## src/rtl/sram_controller_pkg.sv

```systemverilog
// Shared definitions for the off-chip data-memory SRAM controller.
package sram_controller_pkg;

  typedef enum logic [1:0] {
    ST_IDLE = 2'd0,
    ST_LO   = 2'd1,
    ST_HI   = 2'd2,
    ST_DONE = 2'd3
  } state_t;

  localparam int unsigned MEM_BASE_DEF = 1024;
  localparam int unsigned SRAM_DW      = 16;
  localparam int unsigned SRAM_AW_DEF  = 18;

endpackage

```

## src/rtl/sram_controller.sv

```systemverilog
// MEM-stage initiator: splits 32-bit word accesses into two timed 16-bit SRAM
// accesses, stalling the pipeline through freeze until the word completes.
module sram_controller
  import sram_controller_pkg::*;
#(
  parameter int unsigned WAIT_CYCLES = 2,
  parameter int unsigned MEM_BASE    = MEM_BASE_DEF,
  parameter int unsigned SRAM_AW     = SRAM_AW_DEF
) (
  input  logic                 clk,
  input  logic                 rst,
  input  logic                 mem_r_en,
  input  logic                 mem_w_en,
  input  logic [31:0]          alu_res,
  input  logic [31:0]          val_rm,
  output logic [31:0]          res_data,
  output logic                 ready,
  output logic                 freeze,
  output logic [SRAM_AW-1:0]   sram_addr,
  output logic [SRAM_DW-1:0]   sram_dq_out,
  input  logic [SRAM_DW-1:0]   sram_dq_in,
  output logic                 sram_dq_oe,
  output logic                 sram_we_n
);

  localparam int unsigned CW = (WAIT_CYCLES > 1) ? $clog2(WAIT_CYCLES) : 1;
  localparam int unsigned WW = SRAM_AW - 1;
  localparam logic [CW-1:0] CNT_LAST = CW'(WAIT_CYCLES - 1);

  state_t              state, state_nxt;
  logic [CW-1:0]       cnt, cnt_nxt;
  logic                wr, wr_nxt;
  logic [WW-1:0]       word, word_nxt, word_req;
  logic [31:0]         wdata, wdata_nxt;
  logic [31:0]         offset;
  logic                last;

  logic [SRAM_AW-1:0]  addr_d;
  logic [SRAM_DW-1:0]  dq_out_d;
  logic                oe_d;
  logic                we_n_d;
  logic                ready_d;

  assign offset   = alu_res - 32'(MEM_BASE);
  assign word_req = WW'(offset >> 2);
  assign last     = (cnt == CNT_LAST);
  assign freeze   = (mem_r_en | mem_w_en) & ~ready;

  // State register; address and write data are captured when a request is accepted
  always_ff @(posedge clk or posedge rst) begin
    if (rst) begin
      state <= ST_IDLE;
      cnt   <= '0;
      wr    <= 1'b0;
      word  <= '0;
      wdata <= '0;
    end else begin
      state <= state_nxt;
      cnt   <= cnt_nxt;
      wr    <= wr_nxt;
      word  <= word_nxt;
      wdata <= wdata_nxt;
    end
  end

  // Next-state logic; write wins when both enables are high
  always_comb begin
    state_nxt = state;
    cnt_nxt   = cnt;
    wr_nxt    = wr;
    word_nxt  = word;
    wdata_nxt = wdata;
    case (state)
      ST_IDLE: begin
        if (mem_w_en || mem_r_en) begin
          state_nxt = ST_LO;
          cnt_nxt   = '0;
          wr_nxt    = mem_w_en;
          word_nxt  = word_req;
          wdata_nxt = val_rm;
        end
      end
      ST_LO: begin
        if (last) begin
          state_nxt = ST_HI;
          cnt_nxt   = '0;
        end else begin
          cnt_nxt = cnt + CW'(1);
        end
      end
      ST_HI: begin
        if (last) begin
          state_nxt = ST_DONE;
          cnt_nxt   = '0;
        end else begin
          cnt_nxt = cnt + CW'(1);
        end
      end
      ST_DONE: state_nxt = ST_IDLE;
      default: state_nxt = ST_IDLE;
    endcase
  end

  // Output decode from next state so the SRAM pins come straight off flops
  always_comb begin
    addr_d   = '0;
    dq_out_d = '0;
    oe_d     = 1'b0;
    we_n_d   = 1'b1;
    ready_d  = (state_nxt == ST_DONE);
    if (state_nxt == ST_LO || state_nxt == ST_HI) begin
      addr_d = {word_nxt, (state_nxt == ST_HI)};
      if (wr_nxt) begin
        oe_d     = 1'b1;
        dq_out_d = (state_nxt == ST_HI) ? wdata_nxt[31:16] : wdata_nxt[15:0];
        we_n_d   = (cnt_nxt == CNT_LAST);
      end
    end
  end

  // Output registers; read halves are sampled on the edge that ends each phase
  always_ff @(posedge clk or posedge rst) begin
    if (rst) begin
      sram_addr   <= '0;
      sram_dq_out <= '0;
      sram_dq_oe  <= 1'b0;
      sram_we_n   <= 1'b1;
      ready       <= 1'b0;
      res_data    <= '0;
    end else begin
      sram_addr   <= addr_d;
      sram_dq_out <= dq_out_d;
      sram_dq_oe  <= oe_d;
      sram_we_n   <= we_n_d;
      ready       <= ready_d;
      if (!wr && last && state == ST_LO) res_data[15:0]  <= sram_dq_in;
      if (!wr && last && state == ST_HI) res_data[31:16] <= sram_dq_in;
    end
  end

endmodule
```

## config.mk

```make
export PLATFORM = asap7
export DESIGN_NAME = sram_controller
export DESIGN_NICKNAME = d
export VERILOG_FILES = /design/src/rtl/sram_controller_pkg.sv /design/src/rtl/sram_controller.sv
export SDC_FILE = /design/constraint.sdc
export NUM_CORES = 1
export LEC_CHECK = 0
export BUFFER_PORTS_ARGS = -buffer_cell BUFx4_ASAP7_75t_R
export CAP_MARGIN = 25
export CORE_ASPECT_RATIO = 0.8
export CORE_MARGIN = 2.5
export CORE_UTILIZATION = 35
export CORNER = TC
export CTS_CLUSTER_DIAMETER = 8
export DETAILED_ROUTE_END_ITERATION = 6
export SLEW_MARGIN = 15
export SYNTH_ARGS = -nofsm -noshare
export SYNTH_HDL_FRONTEND = slang
export SYNTH_SLANG_ARGS = --single-unit
```

## constraint.sdc

```tcl
# times in ps, capacitances in fF
create_clock -name clk -period 765 [get_ports clk]
set_clock_uncertainty 10 [all_clocks]
set_input_delay 38.25 -clock clk [delete_from_list [all_inputs] [get_ports clk]]
set_output_delay 38.25 -clock clk [all_outputs]
set_load 3 [all_outputs]
```

* After elaboration in Yosys (flattened, before gate mapping)
Cells that the tools add are included.
Storage, ports and cells: flip-flop bits (word level) 122, output and inout bits 70, word-level logic and storage cells 52
Cells by class: $add $sub $neg 2, eq/ne operators 6, multiplexer cells 21, bitwise logic cells 3, reduce and logical (&&, ||, !) cells 8
Operator list (number):
- 32-bit 2-to-1 mux | 2
- 16-bit 2-to-1 mux | 3
- 17-bit 2-to-1 mux | 2
- 19-bit by 11-bit subtractor with 19-bit output, second input constant | 1
- 18-bit 2-to-1 mux | 1
- 2-bit equality test, second input constant | 4
- 1-bit 2-to-1 mux | 8
- 2-bit case mux with 4 select lines | 1
- 2-bit 2-to-1 mux | 3
- 2-bit by 1-bit equality test with 1-bit output, second input constant | 2
- 1-bit logical AND | 3
- 2-bit logical NOT | 1
- 1-bit logical OR | 2
- 1-bit case mux with 2 select lines | 1
- 2-bit OR reduction | 1
- 1-bit adder, second input constant | 1
- 1-bit AND | 1
- 1-bit logical NOT | 1
- 1-bit NOT | 1
- 1-bit bitwise OR | 1

* Longest topological paths before layout
Gate-level depths: netlist of the first run.
word-level depth 7, gate-level depth with buffers 7, depth with buffers taken out 4

* Worst setup path before layout of the first run
Ideal clock, no wire load.
path kind register to register, start point register state[0], end point register res_data[16], setup time 18.8 ps, data arrival time 225.6 ps, required time 736.2 ps, path slack 510.5 ps, cell stages (with the launch flop) 7, buffers on the path 2, clock period less this slack 254.5 ps, path through DFFASRHQNx1 BUFx6f INVx1 OR4x1 BUFx2 NAND2x1 OA21x2
On the way: word-level cells in the longest chain between the ends 2
RTL lines:
- start, declared | line sram_controller.sv:30 | state_t state, state_nxt;
- start signal, assigned | line sram_controller.sv:58 | state <= state_nxt;
- 2-bit equality test | line sram_controller.sv:137 | if (!wr && last && state == ST_HI) res_data[31:16] <= sram_dq_in;
- 1-bit logical AND | line sram_controller.sv:137
- end signal, assigned | line sram_controller.sv:137
- end, declared | line sram_controller.sv:16 | output logic [31:0] res_data,
No other way between the ends. A chain may end at the register's enable or synchronous reset.

* Final worst setup path of the first run
start point register state[0], end point register sram_dq_out[2]
RTL lines:
- 2-bit logical NOT | line sram_controller.sv:73 | case (state)
- 32-bit 2-to-1 mux | line sram_controller.sv:73
- net wdata_nxt[2] | line sram_controller.sv:34 | logic [31:0] wdata, wdata_nxt;
- 16-bit 2-to-1 mux | line sram_controller.sv:115 | dq_out_d = (state_nxt == ST_HI) ? wdata_nxt[31:16] : wdata_nxt[15:0];
- 16-bit 2-to-1 mux | line sram_controller.sv:113 | if (wr_nxt) begin
- 16-bit 2-to-1 mux | line sram_controller.sv:111 | if (state_nxt == ST_LO || state_nxt == ST_HI) begin
- net dq_out_d[2] | line sram_controller.sv:39 | logic [SRAM_DW-1:0] dq_out_d;
- end signal, assigned | line sram_controller.sv:132 | sram_dq_out <= dq_out_d;
- end, declared | line sram_controller.sv:20 | output logic [SRAM_DW-1:0] sram_dq_out,
The timed path passes the listed nets, and every way through them passes these cells.

==> flow_metrics.env, run 1 <==
export IMPL_outcome="finished, final reports clean"
export IMPL_seq_area_um2=46.2
export IMPL_drt_vias_per_instance=5.70
export IMPL_path_max_fanout=38
export IMPL_multi_input_area_um2=25.2
export IMPL_min_period_ps=424
export IMPL_synthSimpleGateAreaFrac_pct=13.8
export IMPL_fin_util_pct=52.5
export IMPL_fin_nets=947
export IMPL_antenna_violating_nets_post_route=0
export IMPL_layout_drive_gt1_share_pct=47.1
export IMPL_arrival_ps=476
export IMPL_finalSetupViolations=0
export IMPL_cts_buffers=17
export IMPL_p_seq_share_pct=35.6
export IMPL_drt_pass1_iter_count=3
export IMPL_period_share_pct=55.4
export IMPL_cp_slowest_cell="DFFASRHQNx1"
export IMPL_avgSynthCellArea_um2=0.163
export IMPL_dieWidth_um=21.7
export IMPL_cts_root_buf="BUFx4"
export IMPL_max_stage_delay_ps=98
export IMPL_synthCells=480
export IMPL_max_cap_viol_count=0
export IMPL_routed_wl_um=1810
export IMPL_vias=5540
export IMPL_total_power_mw=1.05
export IMPL_drc_errors=0
export IMPL_vdd_drop_max_mv=3.96
export IMPL_worstPathRequired_ps=817
export IMPL_ios=154
export IMPL_tightest_slew_ps=195
export IMPL_critPathLaunchType="register"
export IMPL_synth_xor_area_share_pct=1.03
export IMPL_cts_max_level=4
export IMPL_dp_cells=813
export IMPL_final_common_cell="BUFx4"
export IMPL_grt_overflow_total=0
export IMPL_grt_pass1_wl_um=2860
export IMPL_internal_power_uw=688
export IMPL_max_freq_mhz=2360
export IMPL_rsz0062_at_grt="false"
export IMPL_ys_seq_area_share_pct=59.2
export IMPL_combPwrFrac_pct=45.2
export IMPL_clk_latency_ps=83
export IMPL_final_cells=972
export IMPL_hpwl_um=1290
export IMPL_yosys_warnings=1
export IMPL_fin_tns_setup_ps=0
export IMPL_fillers=1066
export IMPL_ys_types=29
export IMPL_syn_to_final_growth_pct=44.9
export IMPL_synthAdderAreaFrac_pct=0
export IMPL_wl_per_cell_um=1.86
export IMPL_drtIter0Drc=135
export IMPL_initial_core_util_pct=36.2
export IMPL_clock_path_buffers=2
export IMPL_pwr_share_clk_pct=19.2
export IMPL_num_rows=48
export IMPL_p_sw_share_pct=34.4
export IMPL_worstSetupPathType="reg -> reg"
export IMPL_cts_tree="built"
export IMPL_antennaDiodeCount=0
export IMPL_grt_use_total_pct=5.55
export IMPL_synth_comb_area_leader="compound AO/OA/AOI/OAI gates"
export IMPL_cts_sinks=122
export IMPL_slew_limit_headroom_pct=39.2
export IMPL_final_cell_mix="BUFx4 (139), BUFx2 (123), DFFASRHQNx1 (122), TIEHIx1 (122), INVx1 (77)"
export IMPL_endpoint_kind="register"
export IMPL_die_h_um=18.4
export IMPL_crit_family="compound AO/OA/AOI/OAI gates"
export IMPL_grt_max_degree=78
export IMPL_place_congestion=0.516
export IMPL_cts_resized=0
export IMPL_hp_class="in -> reg"
export IMPL_synth_area_um2=78.1
export IMPL_path_buf_inv=3
export IMPL_clkTransAtPathRegs_ps=15
export IMPL_crit_chain="OA211x2 -> BUFx16f -> BUFx16f -> BUFx3 -> NOR2x1 -> AO21x2 -> OA211x2"
export IMPL_grt_pass1_vias=5497
export IMPL_p_leak_nw=80.4
export IMPL_synth_compound_area_share_pct=17.4
export IMPL_power_density_mw_per_mm2=9270
export IMPL_ys_ff_latch=122
export IMPL_slew_viol_final=0
export IMPL_p_switching_uw=361
export IMPL_core_um2=216
export IMPL_dieArea_um2=399
export IMPL_finalHoldViolCount=0
export IMPL_io_buffers=138
path summary, 6_finish.rpt:
check / startpoint / endpoint / slack (ps) / depth (start not counted)
worst max-delay path: state[0] / sram_dq_out[2] / 341 / 7
worst min-delay path: alu_res[13] / word[11] / 5 / 4
worst max register to register: state[0] / sram_dq_out[2] / 341 / 7
worst min register to register: word[8] / word[8] / 46 / 1
max in group asynchronous: rst / sram_we_n / 584 / 6
min in group asynchronous: rst / res_data[6] / 11 / 5
state kept, by name (all words and copies together) (netlist names):
signal and count:
sram_dq_out 16, word 17, state 2, wr 1
cnt 1, sram_addr 18, wdata 32, sram_dq_oe 1
sram_we_n 1, ready 1, res_data 32
cell usage after synthesis:
| cell | count | area share [%] |
|---|---|---|
| BUFx2 | 6 | 0.56 |
| AND2x2 | 12 | 1.3 |
| AND2x4 | 5 | 0.93 |
| AOI211x1 | 3 | 0.67 |
| AOI21x1 | 4 | 0.60 |
| AO21x2 | 25 | 3.3 |
| OR5x1 | 1 | 0.15 |
| NOR2x1 | 42 | 4.7 |
| OR2x2 | 6 | 0.67 |
| AO21x1 | 21 | 2.4 |
| NOR2x2 | 1 | 0.19 |
| BUFx4f | 1 | 0.15 |
| DFFASRHQNx1 | 122 | 59 |
| OA211x2 | 19 | 2.8 |
| OA21x2 | 37 | 4.8 |
| OAI21x1 | 18 | 2.7 |
| OAI22x1 | 1 | 0.19 |
| XNOR2x2 | 4 | 0.82 |
| BUFx6f | 6 | 1.1 |
| TIEHIx1 | 1 | 0.056 |
| OR4x1 | 2 | 0.26 |
| XOR2x2 | 1 | 0.21 |
| BUFx12f | 3 | 1.0 |
| BUFx3 | 10 | 1.1 |
| INVx1 | 78 | 4.4 |
| NAND2x1 | 37 | 4.1 |
| INVx4 | 1 | 0.11 |
| AND3x1 | 7 | 0.78 |
| OR3x1 | 6 | 0.67 |
layout make-up:
type                            count  share of cell area, %
Clock buffer                       21                   3.62
Tap cell                           96                   2.47
Clock inverter                     11                   1.10
Timing Repair Buffer              269                   21.8
Inverter                           79                   3.12
Tie cell                          122                   4.72
Sequential cell                   122                   40.9
Multi-Input combinational cell    252                   22.3
power by group through the flow:
stage / Combinational [mW] / Sequential (mW) / Clock, mW
5_1_grt: 0.500 / 0.380 / 0.210
4_1_cts: 0.472 / 0.375 / 0.204
3_5_place_dp: 0.459 / 0.378 / 0
6_report: 0.474 / 0.374 / 0.201
2_1_floorplan: 0.364 / 0.368 / 0
3_3_place_gp: 0.455 / 0.377 / 0
worst reg2reg max path, stage delays in order (launching register included):
cell	delay [ps]
DFFASRHQNx1	98
OA211x2	76
BUFx16f	31
BUFx16f	43
BUFx3	62
NOR2x1	37
AO21x2	22
OA211x2	26
repair_timing:
item | 4_1_cts | 5_1_grt
setup buffers | 0 | 0
endpoints found under the setup margin | 0 | 0
hold endpoints to repair | 86 | 77
hold buffers | 119 | 4
layer usage:
metal	GRT usage, %	vias up	wire length, µm
M1	-	2160	-
M2	10.5	3013	616
M3	11.4	261	928
M4	2.79	106	152
M5	2.44	0	114
M6	0	0	0
M7	0	-	0
stage by stage:
step	hold slack [ps]	instance area, µm²	setup slack, ps
3_5_place_dp	46.1	97.6	324
5_1_grt	0.986	113	325
4_1_cts	1.64	112	322
6_report	5.07	113	341
3_3_place_gp	45.8	97.6	331
2_1_floorplan	35.7	83.4	252
cell families (layout without fill, tap and decap cells):
group | Yosys count | count (layout)
AND/OR/NAND/NOR | 119 | 119
AO/OA/AOI/OAI | 128 | 128
XOR/XNOR | 5 | 5
flip-flops | 122 | 122
other | 1 | 122
buffers and inverters | 105 | 380
(Power assumes the default switching activity.)
==> inputs of run 2 (changes only) <==
clock period = 370 ps   (was 765 ps; I/O delays follow)
==> run 2 against run 1 <==
Compared with the run above: core utilization is 2.8 points higher; maximum frequency is 25% higher; register-to-register slack worse by 310 ps; via count is 8.2% higher; first-iteration DRC count is 0.74% lower; global-route usage increased by 0.26 points; largest power group unchanged.
==> flow_metrics.env, run 2 (synthesized netlist as in run 1, its figures left out) <==
export IMPL_tightest_slew_ps=185
export IMPL_cts_buffers=17
export IMPL_cts_setup_buffers=0
export IMPL_initial_core_util_pct=36.2
export IMPL_crit_chain="OA211x2 -> BUFx6f -> NOR2x1 -> AO21x2 -> OA211x2"
export IMPL_cts_tree="built"
export IMPL_clk_latency_ps=84
export IMPL_path_buf_inv=1
export IMPL_final_common_cell="BUFx2"
export IMPL_antenna_violating_nets_post_route=0
export IMPL_cp_slowest_cell="DFFASRHQNx1"
export IMPL_crit_family="compound AO/OA/AOI/OAI gates"
export IMPL_layout_drive_gt1_share_pct=52.4
export IMPL_io_buffers=138
export IMPL_clock_path_buffers=2
export IMPL_vdd_drop_max_mv=7.71
export IMPL_hpwl_um=1330
export IMPL_num_rows=48
export IMPL_clkTransAtPathRegs_ps=14
export IMPL_place_congestion=0.520
export IMPL_worstSetupPathType="reg -> reg"
export IMPL_rsz0062_at_grt="false"
export IMPL_outcome="finished, final reports clean"
export IMPL_grt_overflow_total=0
export IMPL_wl_m4_um=168
export IMPL_fin_nets=1045
export IMPL_slew_viol_final=0
export IMPL_grt_pass1_vias=5763
export IMPL_cts_root_buf="BUFx4"
export IMPL_worst_r2r_path_depth=5
export IMPL_max_stage_delay_ps=90
export IMPL_antennaDiodeCount=0
export IMPL_vias=5994
export IMPL_fin_tns_setup_ps=0
export IMPL_core_um2=216
export IMPL_slew_limit_headroom_pct=42.3
export IMPL_max_freq_mhz=2940
export IMPL_reg2reg_to="sram_dq_out[3]"
export IMPL_r2r_start="state[1]"
export IMPL_drt_m2_wl_um=647
export IMPL_path_max_fanout=66
export IMPL_reg2reg_slack_ps=30
export IMPL_worstSetupStartpoint="state[1]"
export IMPL_finalSetupViolations=0
export IMPL_dp_cells=820
export IMPL_finalHoldViolCount=0
export IMPL_dieWidth_um=21.7
export IMPL_dieArea_um2=399
export IMPL_syn_to_final_growth_pct=52.6
export IMPL_wl_per_cell_um=1.79
export IMPL_max_cap_viol_count=0
export IMPL_top_layer="M5"
export IMPL_drtIter0Drc=134
export IMPL_hp_class="in -> async"
export IMPL_power_density_mw_per_mm2=19200
export IMPL_critPathLaunchType="register"
export IMPL_routed_wl_um=1920
export IMPL_p_leak_nw=85.8
export IMPL_die_h_um=18.4
export IMPL_grt_use_total_pct=5.80
export IMPL_cts_max_level=4
export IMPL_grt_pass1_wl_um=2980
export IMPL_period_share_pct=91.8
export IMPL_final_cell_mix="BUFx2 (218), BUFx4 (139), DFFASRHQNx1 (122), TIEHIx1 (122), INVx1 (77)"
export IMPL_ios=154
export IMPL_cts_sinks=122
export IMPL_crit_end="sram_dq_out[3]"
export IMPL_drt_pass1_iter_count=4
export IMPL_wl_m3_um=986
export IMPL_min_period_ps=340
export IMPL_endpoint_kind="register"
export IMPL_cp_common_cell="OA211x2"
export IMPL_arrival_ps=393
export IMPL_worstPathRequired_ps=424
export IMPL_grt_max_degree=67
export IMPL_path_depth=5
export IMPL_reg_largest_list="res_data (32), wdata (32), sram_addr (18)"
export IMPL_drt_vias_per_instance=5.61
export IMPL_fin_util_pct=55.3
export IMPL_final_cells=1069
export IMPL_drc_errors=0
run 2: where the power goes:
group	switching, mW	internal [mW]	total, mW
clock	0.166	0.249	0.414
sequential	0.114	0.657	0.771
combinational	0.494	0.610	1.10
total	0.774	1.52	2.29
run 2: per-layer routing:
metal / GRT usage, % / vias to the layer above
M1: - / 2355
M2: 11.1 / 3204
M3: 11.9 / 323
M4: 2.46 / 112
M5: 2.83 / 0
M6: 0 / 0
M7: 0 / -
run 2: how the worst min path moves through the flow:
stage,startpoint,end
5_1_grt,alu_res[14],word[12]
2_1_floorplan,mem_w_en,wr
4_1_cts,alu_res[5],word[3]
6_report,rst,res_data[22]
3_3_place_gp,val_rm[24],wdata[24]
3_5_place_dp,val_rm[18],wdata[18]
run 2: repair_timing:
action                     CTS  global route
hold endpoints to repair   162            85
setup endpoints to repair    0             0
resized for setup            0             0
hold buffers               172            46
run 2: stage by stage:
stage                     area [µm²]  worst slack, ps  power (mW)  hold slack [ps]
after floorplan                 83.4              108        1.51             16.0
after global placement          98.3             65.3        1.73             40.9
after detailed placement        98.3             60.3        1.74             40.9
after CTS                        116             59.5        2.28            -43.6
after global routing             119             39.7        2.37          -0.0159
final                            119             30.4        2.29             2.69
run 2: worst reg2reg max path: cells and delay by family (launching register included):
kind / cells / stage delay, ps
buffers and inverters: 1 / 33
DFF: 1 / 90
AOI/OAI and AO/OA: 3 / 112
and+or+nand+nor: 1 / 77
run 2: final cells by class:
| class | instances | area [µm²] |
|---|---|---|
| Fill cell | 1126 | 96.4 |
| Sequential cell | 122 | 46.2 |
| Timing Repair Buffer | 367 | 31.0 |
| Multi-Input combinational cell | 252 | 25.2 |
| Tie cell | 122 | 5.34 |
| Clock buffer | 22 | 4.30 |
| Inverter | 79 | 3.53 |
| Tap cell | 96 | 2.80 |
| Clock inverter | 9 | 0.744 |
==> inputs of run 3 (changes only) <==
==> constraint.sdc (replaced) <==
# times in ps, capacitances in fF
create_clock -name clk -period 370 [get_ports clk]
set_clock_uncertainty 10 [all_clocks]
set_input_delay 37 -clock clk [delete_from_list [all_inputs] [get_ports clk]]
set_output_delay 37 -clock clk [all_outputs]
set_load 3 [all_outputs]
==> run 3 against run 2 <==
Compared with the run above: power fell by 5.2%; largest cell class unchanged; routed wire length shrank 5.0%; critical endpoint is now sram_dq_out[1]; hold slack better by 0.39 ps; sequential share of layout area grew 2.3 points; clock-buffer cell count increased by 2; sequential cell count did not move; combinational power down 11%; largest power group unchanged.
==> flow_metrics.env, run 3 (synthesized netlist as in run 1, its figures left out) <==
export IMPL_outcome="finished, final reports clean"
export IMPL_cts_sinks=122
export IMPL_cts_buffers=17
export IMPL_min_period_ps=325
export IMPL_grt_pass1_vias=5596
export IMPL_worstSetupPathType="reg -> reg"
export IMPL_wl_m3_um=909
export IMPL_cts_root_buf="BUFx4"
export IMPL_grt_use_total_pct=5.63
export IMPL_num_rows=48
export IMPL_whs_path_depth=4
export IMPL_critPathLaunchType="register"
export IMPL_grt_overflow_total=0
export IMPL_grt_pass1_wl_um=2890
export IMPL_endpoint_kind="register"
export IMPL_clkTransAtPathRegs_ps=15
export IMPL_worst_r2r_path_depth=5
export IMPL_cts_max_level=4
export IMPL_tightest_slew_ps=140
export IMPL_power_density_mw_per_mm2=19300
export IMPL_r2r_start="state[1]"
export IMPL_slew_viol_final=0
export IMPL_antennaDiodeCount=0
export IMPL_slew_limit_headroom_pct=56.2
export IMPL_grt_max_degree=67
export IMPL_wl_m4_um=150
export IMPL_vias=5546
export IMPL_seq_area_um2=46.2
export IMPL_max_cap_viol_count=0
export IMPL_dieWidth_um=21.7
export IMPL_reg_largest_list="res_data (32), wdata (32), sram_addr (18)"
export IMPL_routed_wl_um=1820
export IMPL_ios=154
export IMPL_worstPathRequired_ps=422
export IMPL_clock_path_buffers=2
export IMPL_core_um2=216
export IMPL_antenna_violating_nets_post_route=0
export IMPL_drc_errors=0
export IMPL_fin_tns_setup_ps=0
export IMPL_total_power_mw=2.17
export IMPL_cts_tree="built"
export IMPL_clk_latency_ps=83
export IMPL_drtIter0Drc=135
export IMPL_hp_class="in -> reg"
export IMPL_hp_start="alu_res[11]"
export IMPL_initial_core_util_pct=36.2
export IMPL_hpwl_um=1330
export IMPL_vdd_drop_max_mv=8.06
export IMPL_place_congestion=0.522
export IMPL_path_max_fanout=66
export IMPL_fin_nets=950
export IMPL_final_cell_mix="BUFx4 (139), BUFx2 (125), DFFASRHQNx1 (122), TIEHIx1 (122), INVx1 (77)"
export IMPL_max_freq_mhz=3070
export IMPL_p_leak_nw=79.3
export IMPL_dieArea_um2=399
export IMPL_finalSetupViolations=0
export IMPL_fin_util_pct=52.2
export IMPL_worstSetupStartpoint="state[1]"
export IMPL_cts_resized=0
export IMPL_drt_pass1_iter_count=4
export IMPL_period_share_pct=87.9
export IMPL_drt_vias_per_instance=5.69
export IMPL_arrival_ps=378
export IMPL_dp_cells=819
export IMPL_multi_input_area_um2=25.2
export IMPL_syn_to_final_growth_pct=44.0
export IMPL_finalHoldViolCount=0
export IMPL_final_cells=975
export IMPL_io_buffers=138
export IMPL_layout_drive_gt1_share_pct=47.3
export IMPL_rsz0062_at_grt="false"
export IMPL_die_h_um=18.4
export IMPL_final_common_cell="BUFx4"
export IMPL_drt_m2_wl_um=630
export IMPL_fillers=1087
export IMPL_wl_per_cell_um=1.87
run 3: cell count changes in the layout (fill, tap and decap cells not counted), sizes merged:
cell / delta
INV: -1
BUF: -93
run 3: repair_timing:
item                                   in CTS  in global routing
hold buffers                              121                  3
setup buffers                               0                  0
endpoints found under the hold margin     111                  3
run 3: final timing paths:
kind	to	slack (ps)
max in group asynchronous	sram_dq_out[3]	222
min reg2reg	word[10]	46
max	sram_dq_out[1]	45
max reg2reg	sram_dq_out[1]	45
min in group asynchronous	sram_addr[10]	17
min	word[10]	3
run 3: metrics by stage:
stage | instance area [µm²] | hold slack [ps] | worst slack [ps]
5_1_grt | 112 | 0.290 | 33.6
3_3_place_gp | 98.2 | 45.8 | 65.4
4_1_cts | 112 | 0.529 | 61.1
2_1_floorplan | 83.4 | 34.5 | 89.8
3_5_place_dp | 98.2 | 47.3 | 63.9
6_report | 112 | 3.08 | 44.6
run 3: layout make-up:
type,count,share of cell area [%]
clock inverters,8,0.609
multi-input cells,252,22.4
tie cells,122,4.74
repair buffers,272,21.4
clock buffers,24,4.04
flip-flops and latches,122,41.1
inverters,79,3.14
well taps,96,2.49
run 3: worst max-delay path: stages (launching register included):
cell	delay [ps]
DFFASRHQNx1	91
OA211x2	60
BUFx6f	41
NOR2x1	23
AO21x2	23
OA211x2	26
run 3: layer usage:
layer	track usage [%]	part of all wire, %
M2	10.7	35
M5	2.65	7.1
M4	2.55	8.2
M3	11.6	50
M7	0	0
M6	0	0
run 3: power by group:
part,switching (mW),internal [mW],leakage [nW]
logic,0.461,0.515,50.7
clock network,0.165,0.259,7.46
registers,0.113,0.656,21.2
